===== src/rtl/alu_pkg.sv =====
// Shared ALU definitions: datapath width, SUB/SRA op encodings and the ALU
// result-mux select codes served by the registered sub_sra_unit slice.
package alu_pkg;

  localparam int WIDTH   = 32;
  localparam int SHAMT_W = $clog2(WIDTH);

  localparam logic OP_SUB = 1'b0;
  localparam logic OP_SRA = 1'b1;

  typedef enum logic [3:0] {
    ALU_SEL_ADD  = 4'd0,
    ALU_SEL_SUB  = 4'd1,
    ALU_SEL_AND  = 4'd2,
    ALU_SEL_OR   = 4'd3,
    ALU_SEL_XOR  = 4'd4,
    ALU_SEL_SRA  = 4'd5,
    ALU_SEL_SRL  = 4'd6,
    ALU_SEL_SLL  = 4'd7
  } alu_sel_e;

endpackage


===== src/rtl/sra_shifter.sv =====
// Combinational log barrel shifter: right shifts by 1/2/4/8/16 selected by
// shamt bits, vacated positions filled with sign_fill.
module sra_shifter #(
  parameter int WIDTH   = 32,
  parameter int SHAMT_W = $clog2(WIDTH)
) (
  input  logic [WIDTH-1:0]   data,
  input  logic [SHAMT_W-1:0] shamt,
  input  logic               sign_fill,
  output logic [WIDTH-1:0]   shifted
);

  logic [WIDTH-1:0] stg [0:SHAMT_W];

  assign stg[0] = data;

  for (genvar i = 0; i < SHAMT_W; i++) begin : g_stage
    localparam int SH = 1 << i;
    assign stg[i+1] = shamt[i] ? {{SH{sign_fill}}, stg[i][WIDTH-1:SH]} : stg[i];
  end

  assign shifted = stg[SHAMT_W];

endmodule


===== src/rtl/sub_sra_unit.sv =====
// Registered RV32 SUB/SRA slice for the EX stage: one output register stage,
// full throughput, result and flags hold while no request is accepted.
module sub_sra_unit #(
  parameter int WIDTH = alu_pkg::WIDTH
) (
  input  logic             CLK,
  input  logic             RESET,
  input  logic             in_valid,
  input  logic             op,
  input  logic [WIDTH-1:0] operand_A,
  input  logic [WIDTH-1:0] operand_B,
  output logic [WIDTH-1:0] result,
  output logic             out_valid,
  output logic             zero,
  output logic             negative,
  output logic             overflow,
  output logic             borrow
);

  localparam int SHAMT_W = $clog2(WIDTH);

  // Signed overflow of a - b: operand signs differ and the result sign
  // disagrees with the minuend.
  function automatic logic sub_overflow(input logic a_msb, input logic b_msb,
                                        input logic r_msb);
    return (a_msb != b_msb) && (r_msb != a_msb);
  endfunction

  logic [WIDTH:0]   diff_p0;
  logic [WIDTH-1:0] shift_p0;
  logic [WIDTH-1:0] res_p0;
  logic             ovf_p0;
  logic             brw_p0;
  logic             is_sra_p0;

  // Stage p0: combinational subtract (A + ~B + 1) and barrel shift
  assign diff_p0 = {1'b0, operand_A} + {1'b0, ~operand_B} + {{WIDTH{1'b0}}, 1'b1};

  sra_shifter #(
    .WIDTH   (WIDTH),
    .SHAMT_W (SHAMT_W)
  ) u_sra_shifter (
    .data      (operand_A),
    .shamt     (operand_B[SHAMT_W-1:0]),
    .sign_fill (operand_A[WIDTH-1]),
    .shifted   (shift_p0)
  );

  assign is_sra_p0 = (op == alu_pkg::OP_SRA);
  assign res_p0    = is_sra_p0 ? shift_p0 : diff_p0[WIDTH-1:0];
  assign ovf_p0    = !is_sra_p0 &&
                     sub_overflow(operand_A[WIDTH-1], operand_B[WIDTH-1], diff_p0[WIDTH-1]);
  assign brw_p0    = !is_sra_p0 && !diff_p0[WIDTH];

  logic [WIDTH-1:0] result_p1;
  logic             vld_p1;
  logic             zero_p1;
  logic             neg_p1;
  logic             ovf_p1;
  logic             brw_p1;

  // Stage p1: output register
  always_ff @(posedge CLK) begin
    if (RESET) begin
      result_p1 <= '0;
      vld_p1    <= 1'b0;
      zero_p1   <= 1'b0;
      neg_p1    <= 1'b0;
      ovf_p1    <= 1'b0;
      brw_p1    <= 1'b0;
    end else begin
      vld_p1 <= in_valid;
      if (in_valid) begin
        result_p1 <= res_p0;
        zero_p1   <= (res_p0 == '0);
        neg_p1    <= res_p0[WIDTH-1];
        ovf_p1    <= ovf_p0;
        brw_p1    <= brw_p0;
      end
    end
  end

  assign result    = result_p1;
  assign out_valid = vld_p1;
  assign zero      = zero_p1;
  assign negative  = neg_p1;
  assign overflow  = ovf_p1;
  assign borrow    = brw_p1;

endmodule


===== config.mk =====
export PLATFORM = asap7
export DESIGN_NAME = sub_sra_unit
export DESIGN_NICKNAME = d
export VERILOG_FILES = /design/src/rtl/alu_pkg.sv /design/src/rtl/sra_shifter.sv /design/src/rtl/sub_sra_unit.sv
export SDC_FILE = /design/constraint.sdc
export NUM_CORES = 1
export LEC_CHECK = 0
export ABC_AREA = 1
export BUFFER_PORTS_ARGS = -buffer_cell BUFx2_ASAP7_75t_R
export CAP_MARGIN = 20
export CORE_ASPECT_RATIO = 0.9
export CORE_MARGIN = 1.2
export CORE_UTILIZATION = 53
export CORNER = WC
export CTS_CLUSTER_DIAMETER = 20
export CTS_CLUSTER_SIZE = 10
export DETAILED_ROUTE_END_ITERATION = 10
export GPL_ROUTABILITY_DRIVEN = 0
export PLACE_DENSITY = 0.74
export SETUP_SLACK_MARGIN = 5.0
export SLEW_MARGIN = 10
export SYNTH_ARGS = -nofsm -noshare
export SYNTH_HDL_FRONTEND = slang
export SYNTH_HIERARCHICAL = 1
export SYNTH_MINIMUM_KEEP_SIZE = 0
export SYNTH_SLANG_ARGS = --single-unit
export TNS_END_PERCENT = 100

===== constraint.sdc =====
# times in ps, capacitances in fF
create_clock -name CLK -period 580 [get_ports CLK]
set_input_delay 0 -clock CLK [delete_from_list [all_inputs] [get_ports CLK]]
set_output_delay 0 -clock CLK [all_outputs]
set_load 1 [all_outputs]

==> results of run 1 <==
## power groups by stage
stage / Clock [mW] / Combinational, mW / Sequential [mW]
5_1_grt: 0.0404 / 0.229 / 0.0656
3_5_place_dp: 0 / 0.217 / 0.0676
3_3_place_gp: 0 / 0.216 / 0.0675
4_1_cts: 0.0386 / 0.218 / 0.0655
2_1_floorplan: 0 / 0.179 / 0.0673
6_report: 0.0386 / 0.218 / 0.0654
## registers in the layout (all words and copies together) (netlist names)
register,flops
out_valid,1
result,32
overflow,1
zero,1
borrow,1
## cell families (layout without fill, tap and decap cells)
family,Yosys count,count (layout),synth area share (%)
adder cells (fa/ha/maj),3,3,0.385
buffers and inverters,179,295,9.67
XOR/XNOR,64,64,8.54
flip-flops,36,36,8.66
AO/OA/AOI/OAI,452,452,42.4
AND/OR/NAND/NOR,375,375,30.3
## per-layer routing
metal / up-vias / track usage [%] / wire length, µm
M5: 0 / 2.21 / 86
M3: 505 / 22.7 / 1390
M2: 5245 / 27.6 / 1110
M6: 0 / 0 / 0
M1: 3843 / - / -
M4: 69 / 1.69 / 270
M7: - / 0 / 0
## synthesized netlist by cell type (all sizes together)
library cell / number / area share [%]
AOI22: 1 / 0.12
AND3: 1 / 0.072
AND4: 1 / 0.084
OR2: 3 / 0.22
BUF: 51 / 4.8
FA: 1 / 0.17
NAND3: 9 / 1.3
OA21: 42 / 3.5
OR3: 2 / 0.14
AOI21: 224 / 22
AOI211: 1 / 0.14
OA211: 2 / 0.19
AND2: 27 / 1.9
NOR2: 124 / 10
AO21: 27 / 1.9
DFFHQN: 36 / 8.7
OAI22: 1 / 0.12
XNOR2: 21 / 2.8
INV: 128 / 4.9
XOR2: 43 / 5.7
MAJ: 2 / 0.22
OAI21: 154 / 15
NAND2: 203 / 16
OR4: 1 / 0.084
NOR3: 4 / 0.53
## layout make-up
class	instances	area [µm²]	area share [%]
multi-input combinational	894	99.0	75.3
timing repair buffer	159	12.2	9.27
inverter	128	5.93	4.51
clock inverter	1	0.0729	0.0554
tap	104	3.03	2.31
sequential	36	10.5	7.98
clock buffer	7	0.787	0.599
## worst paths after layout
check	startpoint	end	slack [ps]	depth (start not counted)
setup reg to reg	borrow$_SDFFE_PP0P_	borrow$_SDFFE_PP0P_	392	4
setup / recovery	operand_B[0]	zero$_SDFFE_PP0P_	92	18
hold reg to reg	overflow$_SDFFE_PP0P_	overflow$_SDFFE_PP0P_	98	3
hold / removal	RESET	zero$_SDFFE_PP0P_	4	3
## metrics by stage
stage               total power [mW]  std cells  instance area [µm²]  hold slack [ps]
floorplan                      0.246       1109                  121             37.5
global placement               0.283       1319                  131             69.5
detailed placement             0.285       1319                  131             69.8
CTS                            0.322       1329                  132             3.99
global route                   0.335       1329                  132             6.24
finish                         0.322       1329                  132             3.68
## critical path: stages
cell and delay (ps):
BUFx2 30, BUFx6f 39, INVx8 31, NAND2x1 44, AOI21x1 28, OAI21x1 31, AOI21x1 26, OAI21x1 32
NAND2x1 21, AO21x1 36, AOI21x1 23, AND4x1 60, NAND3x1 22, NOR3x1 28, NAND2x2 18, NOR2x1 20
NAND2x1 17, AOI21x1 17
==> out/results.tsv, run 1 <==
stage	metric	value	unit
pwr	sw frac	47.7	%
setup_path	Worst Path Required	635	ps
synthesis	Syn Inst Count	1109	
run_status	status	completed	
pwr	Clk pwr share	12.0	%
route	antenna-violating nets left	0	
route	number of vias per cell	7.27	
timing	worst setup margin	91.6	ps
pwr	P_int	0.167	mW
synthesis	synthesized net count	1178	
synthesis	Mean Syn Cell Area	0.109	µm²
clock_network	TritonCTS Buffers	5	
cells_and_area	# diodes	0	
timing	setup violators final	0	
clock_network	post-CTS setup buffer count	0	
cells_and_area	Finished Core Util	59.0	%
timing	Final Skew	0	ps
route	Routed WL per cell	2.15	µm
clock_network	cts hold-fix bufs	2	
route	initial DRC count	103	
pwr	power per cell area	2450	mW/mm²
pwr	Psw	0.154	mW
synthesis	Seq cells post-synth	36	
timing	Final Hold Violating Endpoints	0	
global_route	largest net degree at the start of global routing	36	
floorplan	die height	16.7	µm
floorplan	starting density of the core	54.4	%
global_route	GRT Total Usage	11.3	%
cells_and_area	fill cell count	1298	
clock_network	clock latency on the worst-skew pair	78	ps
cells_and_area	share of layout cells above drive strength 1	30.0	%
floorplan	Ports	105	
cells_and_area	Area Overhead vs Synth	8.49	%
setup_path	WS Path Type	input port to flop	
pwr	Peak VDD IR	2590	µV
timing	period utilization	84.2	%
floorplan	DIE AREA	307	µm²
global_route	number of global-route vias before repair	8912	
synthesis	Syn. warnings	33	
setup_path	crit path launch type	input port	
floorplan	Core Rows	52	
place	Place WS	20.7	ps
place	DP HPWL	2.55	mm
setup_path	crit path capture type	flop	
timing	final max-slew violation count	0	
place	IO Port Bufs	104	
cells_and_area	most frequent cells in the layout	AOI21x1, NAND2x1, OAI21x1	
cells_and_area	# nets final	1293	
setup_path	WP data arrival	543	ps
floorplan	Die W	18.3	µm
floorplan	core area	223	µm²
pwr	Reg power frac	20.3	%
cells_and_area	commonest non-fill, non-tap cell in the layout	AOI21x1	
clock_network	CTS tree	done	
timing	Max Clk Rate	2050	MHz
pwr	Lkg Pwr	1350	nW
synthesis	post-synthesis cell area	121	µm²
clock_network	# H-tree levels	2	
global_route	first-pass GRT wire length	4.55	mm
job	maxcap violations	0	
clock_network	# resized after CTS	0	
route	Routed WL	2.86	mm
clock_network	clock tree buffer depth	2	
timing	RSZ-0062 raised after global routing	no	
timing	Final min period	488	ps
route	First-pass DRT Iterations	3	
clock_network	clock sink count	36	
clock_network	CTS Root Cell	BUFx4	
setup_path	crit path max fanout	32	
synthesis	post-synthesis sequential area ratio	8.66	%
clock_network	CTS clk-pin slew, worst paths	32	ps
route	Residual DRC	0	
timing	Slew @ Worst Pin	230	ps
timing	Slew headroom	28.1	%
hold_path	worst hold path class	input port to flop	
timing	sum of negative setup slack	0	ps
global_route	Remaining Overflow, GRT	0	
route	routed vias	9662	
synthesis	Yosys cell types	40	
pwr	Gate power share	67.7	%
Power figures use the tool's default switching activity.
==> run 2, diff against run 1 <==
- ABC_AREA: 1 -> 0
- PLACE_DENSITY: 0.74 -> 0.77
- clock period: 580 -> 410 ps (I/O delays scaled with it)
==> run 2 against run 1 <==
  * The run now ends with negative setup slack unresolved
  * Cell area increased by 19%
  * Clock skew stayed put
  * Die area down 4.3%
  * Count of clock-buffer cells in the layout rose by 1
  * Largest cell class unchanged
  * Worst hold slack gained 2.2 ps
  * Register-to-register slack got worse by 180 ps
  * Sequential cell count is the same
  * Sequential share of layout area fell by 1.3 points
  * Cell count rose by 18%
  * Combinational power up 69%
==> out/results.tsv, run 2 <==
stage	metric	value	unit	change
timing	final max-slew violation count	0		unchanged
global_route	largest net degree at the start of global routing	49		+36%
setup_path	crit path launch type	input port		
setup_path	critical path, cell by cell	BUFx12f > BUFx12f > AND2x2 > AOI21x1 > NAND2x1 > AND5x1 > OR5x1 > NAND2x1 > OA211x2 > AND4x1 > AND5x1 > AND5x1 > AND5x1 > AND5x1 > AO21x2		
cells_and_area	Finished Core Util	73.5	%	+14 points
timing	Final Skew	0	ps	unchanged
route	routed vias	12110		+25%
cells_and_area	Non-Filler Instances	1566		+18%
setup_path	r2r startpoint	zero$_SDFFE_PP0P_		
synthesis	Syn. warnings	33		unchanged
clock_network	clock sink count	36		unchanged
timing	setup violators final	25		+25
place	Place WS	-268	ps	-288 ps
clock_network	CTS Root Cell	BUFx4		
synthesis	top cells by count, synth	INVx1, NAND2x1, OA211x2, AND2x2, AO21x1		
setup_path	crit path max fanout	5		-84%
pwr	power per cell area	3260	mW/mm²	+33%
clock_network	CTS clk-pin slew, worst paths	30	ps	-2 ps
timing	Final min period	574	ps	
synthesis	Area contributors post-synth	DFFHQNx1, OA211x2, NAND2x1		
timing	Final Hold Violating Endpoints	0		unchanged
cells_and_area	max reg flops	32		unchanged
run_status	status	finished, violations left		
floorplan	Ports	105		unchanged
cells_and_area	# diodes	0		unchanged
cells_and_area	share of layout cells above drive strength 1	58.3	%	+28 points
place	total placed cells including tap cells	1516		+15%
synthesis	Syn Inst Count	1037		-6.5%
run_status	failing checks	negative setup slack		
hold_path	hold path start	RESET		
place	IO Port Bufs	104		unchanged
cells_and_area	post-route cell area	157	µm²	+19%
cells_and_area	# nets final	1532		+18%
timing	period utilization	140	%	
synthesis	Yosys cell types	52		+30%
synthesis	most common cell in the netlist	INVx1		
place	Cell Area, Placed	148	µm²	+13%
synthesis	Yosys top cell area share	9.11	%	-12 points
route	Routed WL	3.59	mm	+25%
floorplan	core area	213	µm²	-4.3%
clock_network	CTS tree	done		
route	initial DRC count	370		+260%
setup_path	crit path capture type	flop		
cells_and_area	most frequent cells in the layout	BUFx2, INVx1, NAND2x1		
setup_path	Most Frequent Cell on Critical Path	AND5x1		
global_route	Remaining Overflow, GRT	0		unchanged
clock_network	# H-tree levels	2		unchanged
synthesis	post-synthesis cell area	115	µm²	-5.0%
floorplan	Core Rows	51		-1.9%
clock_network	TritonCTS Buffers	5		unchanged
synthesis	Mean Syn Cell Area	0.111	µm²	+1.6%
route	antenna-violating nets left	0		unchanged
job	maxcap violations	0		unchanged
synthesis	Yosys top cell by area	DFFHQNx1		
timing	Max Clk Rate	1740	MHz	
setup_path	WP data arrival	635	ps	+92 ps
setup_path	slowest cell delay on critical path	80	ps	+20 ps
floorplan	Die W	17.9	µm	-2.2%
route	First-pass DRT Iterations	4		+1
timing	Slew headroom	36.7	%	+8.6 points
synthesis	share of synthesized registers carrying an async set or reset	0	%	unchanged
pwr	Power Total	0.512	mW	+59%
route	number of vias per cell	7.73		+6.4%
pwr	Peak VDD IR	2740	µV	+5.9%
global_route	GRT Total Usage	13.8	%	+2.5 points
synthesis	Synth Flop Type	DFFHQNx1		
setup_path	Worst Path Required	471	ps	-164 ps
setup_path	CP max-delay cell	OR5x1		
synthesis	synthesized net count	1106		-6.1%
cells_and_area	commonest non-fill, non-tap cell in the layout	BUFx2		
setup_path	WS Path Type	input port to flop		
cells_and_area	Area Overhead vs Synth	36.1	%	
route	Routed WL per cell	2.29	µm	+6.5%
floorplan	starting density of the core	54.0	%	-0.41 points
setup_path	origin of the worst setup path	operand_B[1]		
clock_network	clock latency on the worst-skew pair	79	ps	about the same
floorplan	die height	16.4	µm	-2.2%
floorplan	DIE AREA	294	µm²	-4.3%
pwr	Lkg Pwr	1830	nW	+35%
synthesis	Seq cells post-synth	36		unchanged
timing	RSZ-0062 raised after global routing	yes		
global_route	first-pass GRT wire length	5.30	mm	+17%
global_route	number of global-route vias before repair	10686		+20%
clock_network	clock tree buffer depth	2		unchanged
route	Residual DRC	0		unchanged
synthesis	post-synthesis sequential area ratio	9.11	%	+0.45 points
timing	Slew @ Worst Pin	202	ps	-27.5 ps
timing	worst setup margin	-164	ps	-256 ps
place	DP HPWL	2.91	mm	+14%
hold_path	worst hold path class	input port to flop		
==> run 2: cell count changes after synthesis, sizes merged, moves of 38 or more <==
| cell | change |
|---|---|
| AND2 | +50 |
| OA211 | +80 |
| NOR2 | -90 |
| OAI21 | -138 |
| AO21 | +38 |
| AOI21 | -185 |
| NAND2 | -101 |
==> run 2: stage by stage <==
stage                     hold slack (ps)  setup TNS, ps
final                                5.92          -1456
after global routing                 4.21          -1604
after CTS                           0.768           -935
after detailed placement             84.7          -4890
after global placement               84.9          -4664
after floorplan                      30.5           -933
==> run 2: worst paths after layout <==
check / end / slack, ps / depth (start not counted)
hold reg to reg: result[12]$_SDFFE_PP0P_ / 87 / 1
setup / recovery: zero$_SDFFE_PP0P_ / -164 / 15
hold / removal: result[11]$_SDFFE_PP0P_ / 6 / 3
setup reg to reg: zero$_SDFFE_PP0P_ / 217 / 3
==> run 2: per-layer routing <==
layer | vias to the layer above | GRT usage, % | wire length [µm] | share of wire [%]
M3 | 982 | 29.6 | 1810 | 50
M6 | 0 | 0 | 0 | 0
M2 | 6413 | 30.8 | 1180 | 33
M7 | - | 0 | 0 | 0
M1 | 4609 | - | - | -
M4 | 106 | 3.23 | 501 | 14
M5 | 0 | 2.59 | 99 | 2.8
==> run 2: where the power goes <==
group	leakage, nW	internal [mW]	switching, mW
Sequential	102	0.0902	0.00306
Combinational	1710	0.193	0.174
Clock	12.0	0.0243	0.0251
==> run 2: logic make-up after synthesis <==
group / Yosys count / synth area share [%]
AND/OR/NAND/NOR: 369 / 30.5
XOR/XNOR: 46 / 6.50
adder cells (fa/ha/maj): 18 / 2.11
buffers and inverters: 193 / 9.90
flip-flops: 36 / 9.11
AO/OA/AOI/OAI: 375 / 41.9
==> run 2: worst max-delay path, delay by kind of cell <==
| kind | cells | cell delay (ps) |
|---|---|---|
| compound gates | 3 | 104 |
| buf+inv | 2 | 53 |
| simple gates | 10 | 474 |
==> run 2: layout make-up <==
cell class              count  area, µm²
fillers                  1060       56.6
flip-flops and latches     36       10.5
inverters                 117       5.57
clock buffers               8      0.773
well taps                 102       2.97
repair buffers            494       41.9
multi-input cells         808       94.9
repair inverters            1      0.117
==> run 2: what timing repair did <==
item,4_1_cts,5_1_grt
setup buffers,17,18
gates resized for setup,121,38
setup endpoints to repair,28,24
endpoints found under the hold margin,0,1
hold buffers,0,1
cloned,4,4
pin swaps,47,48
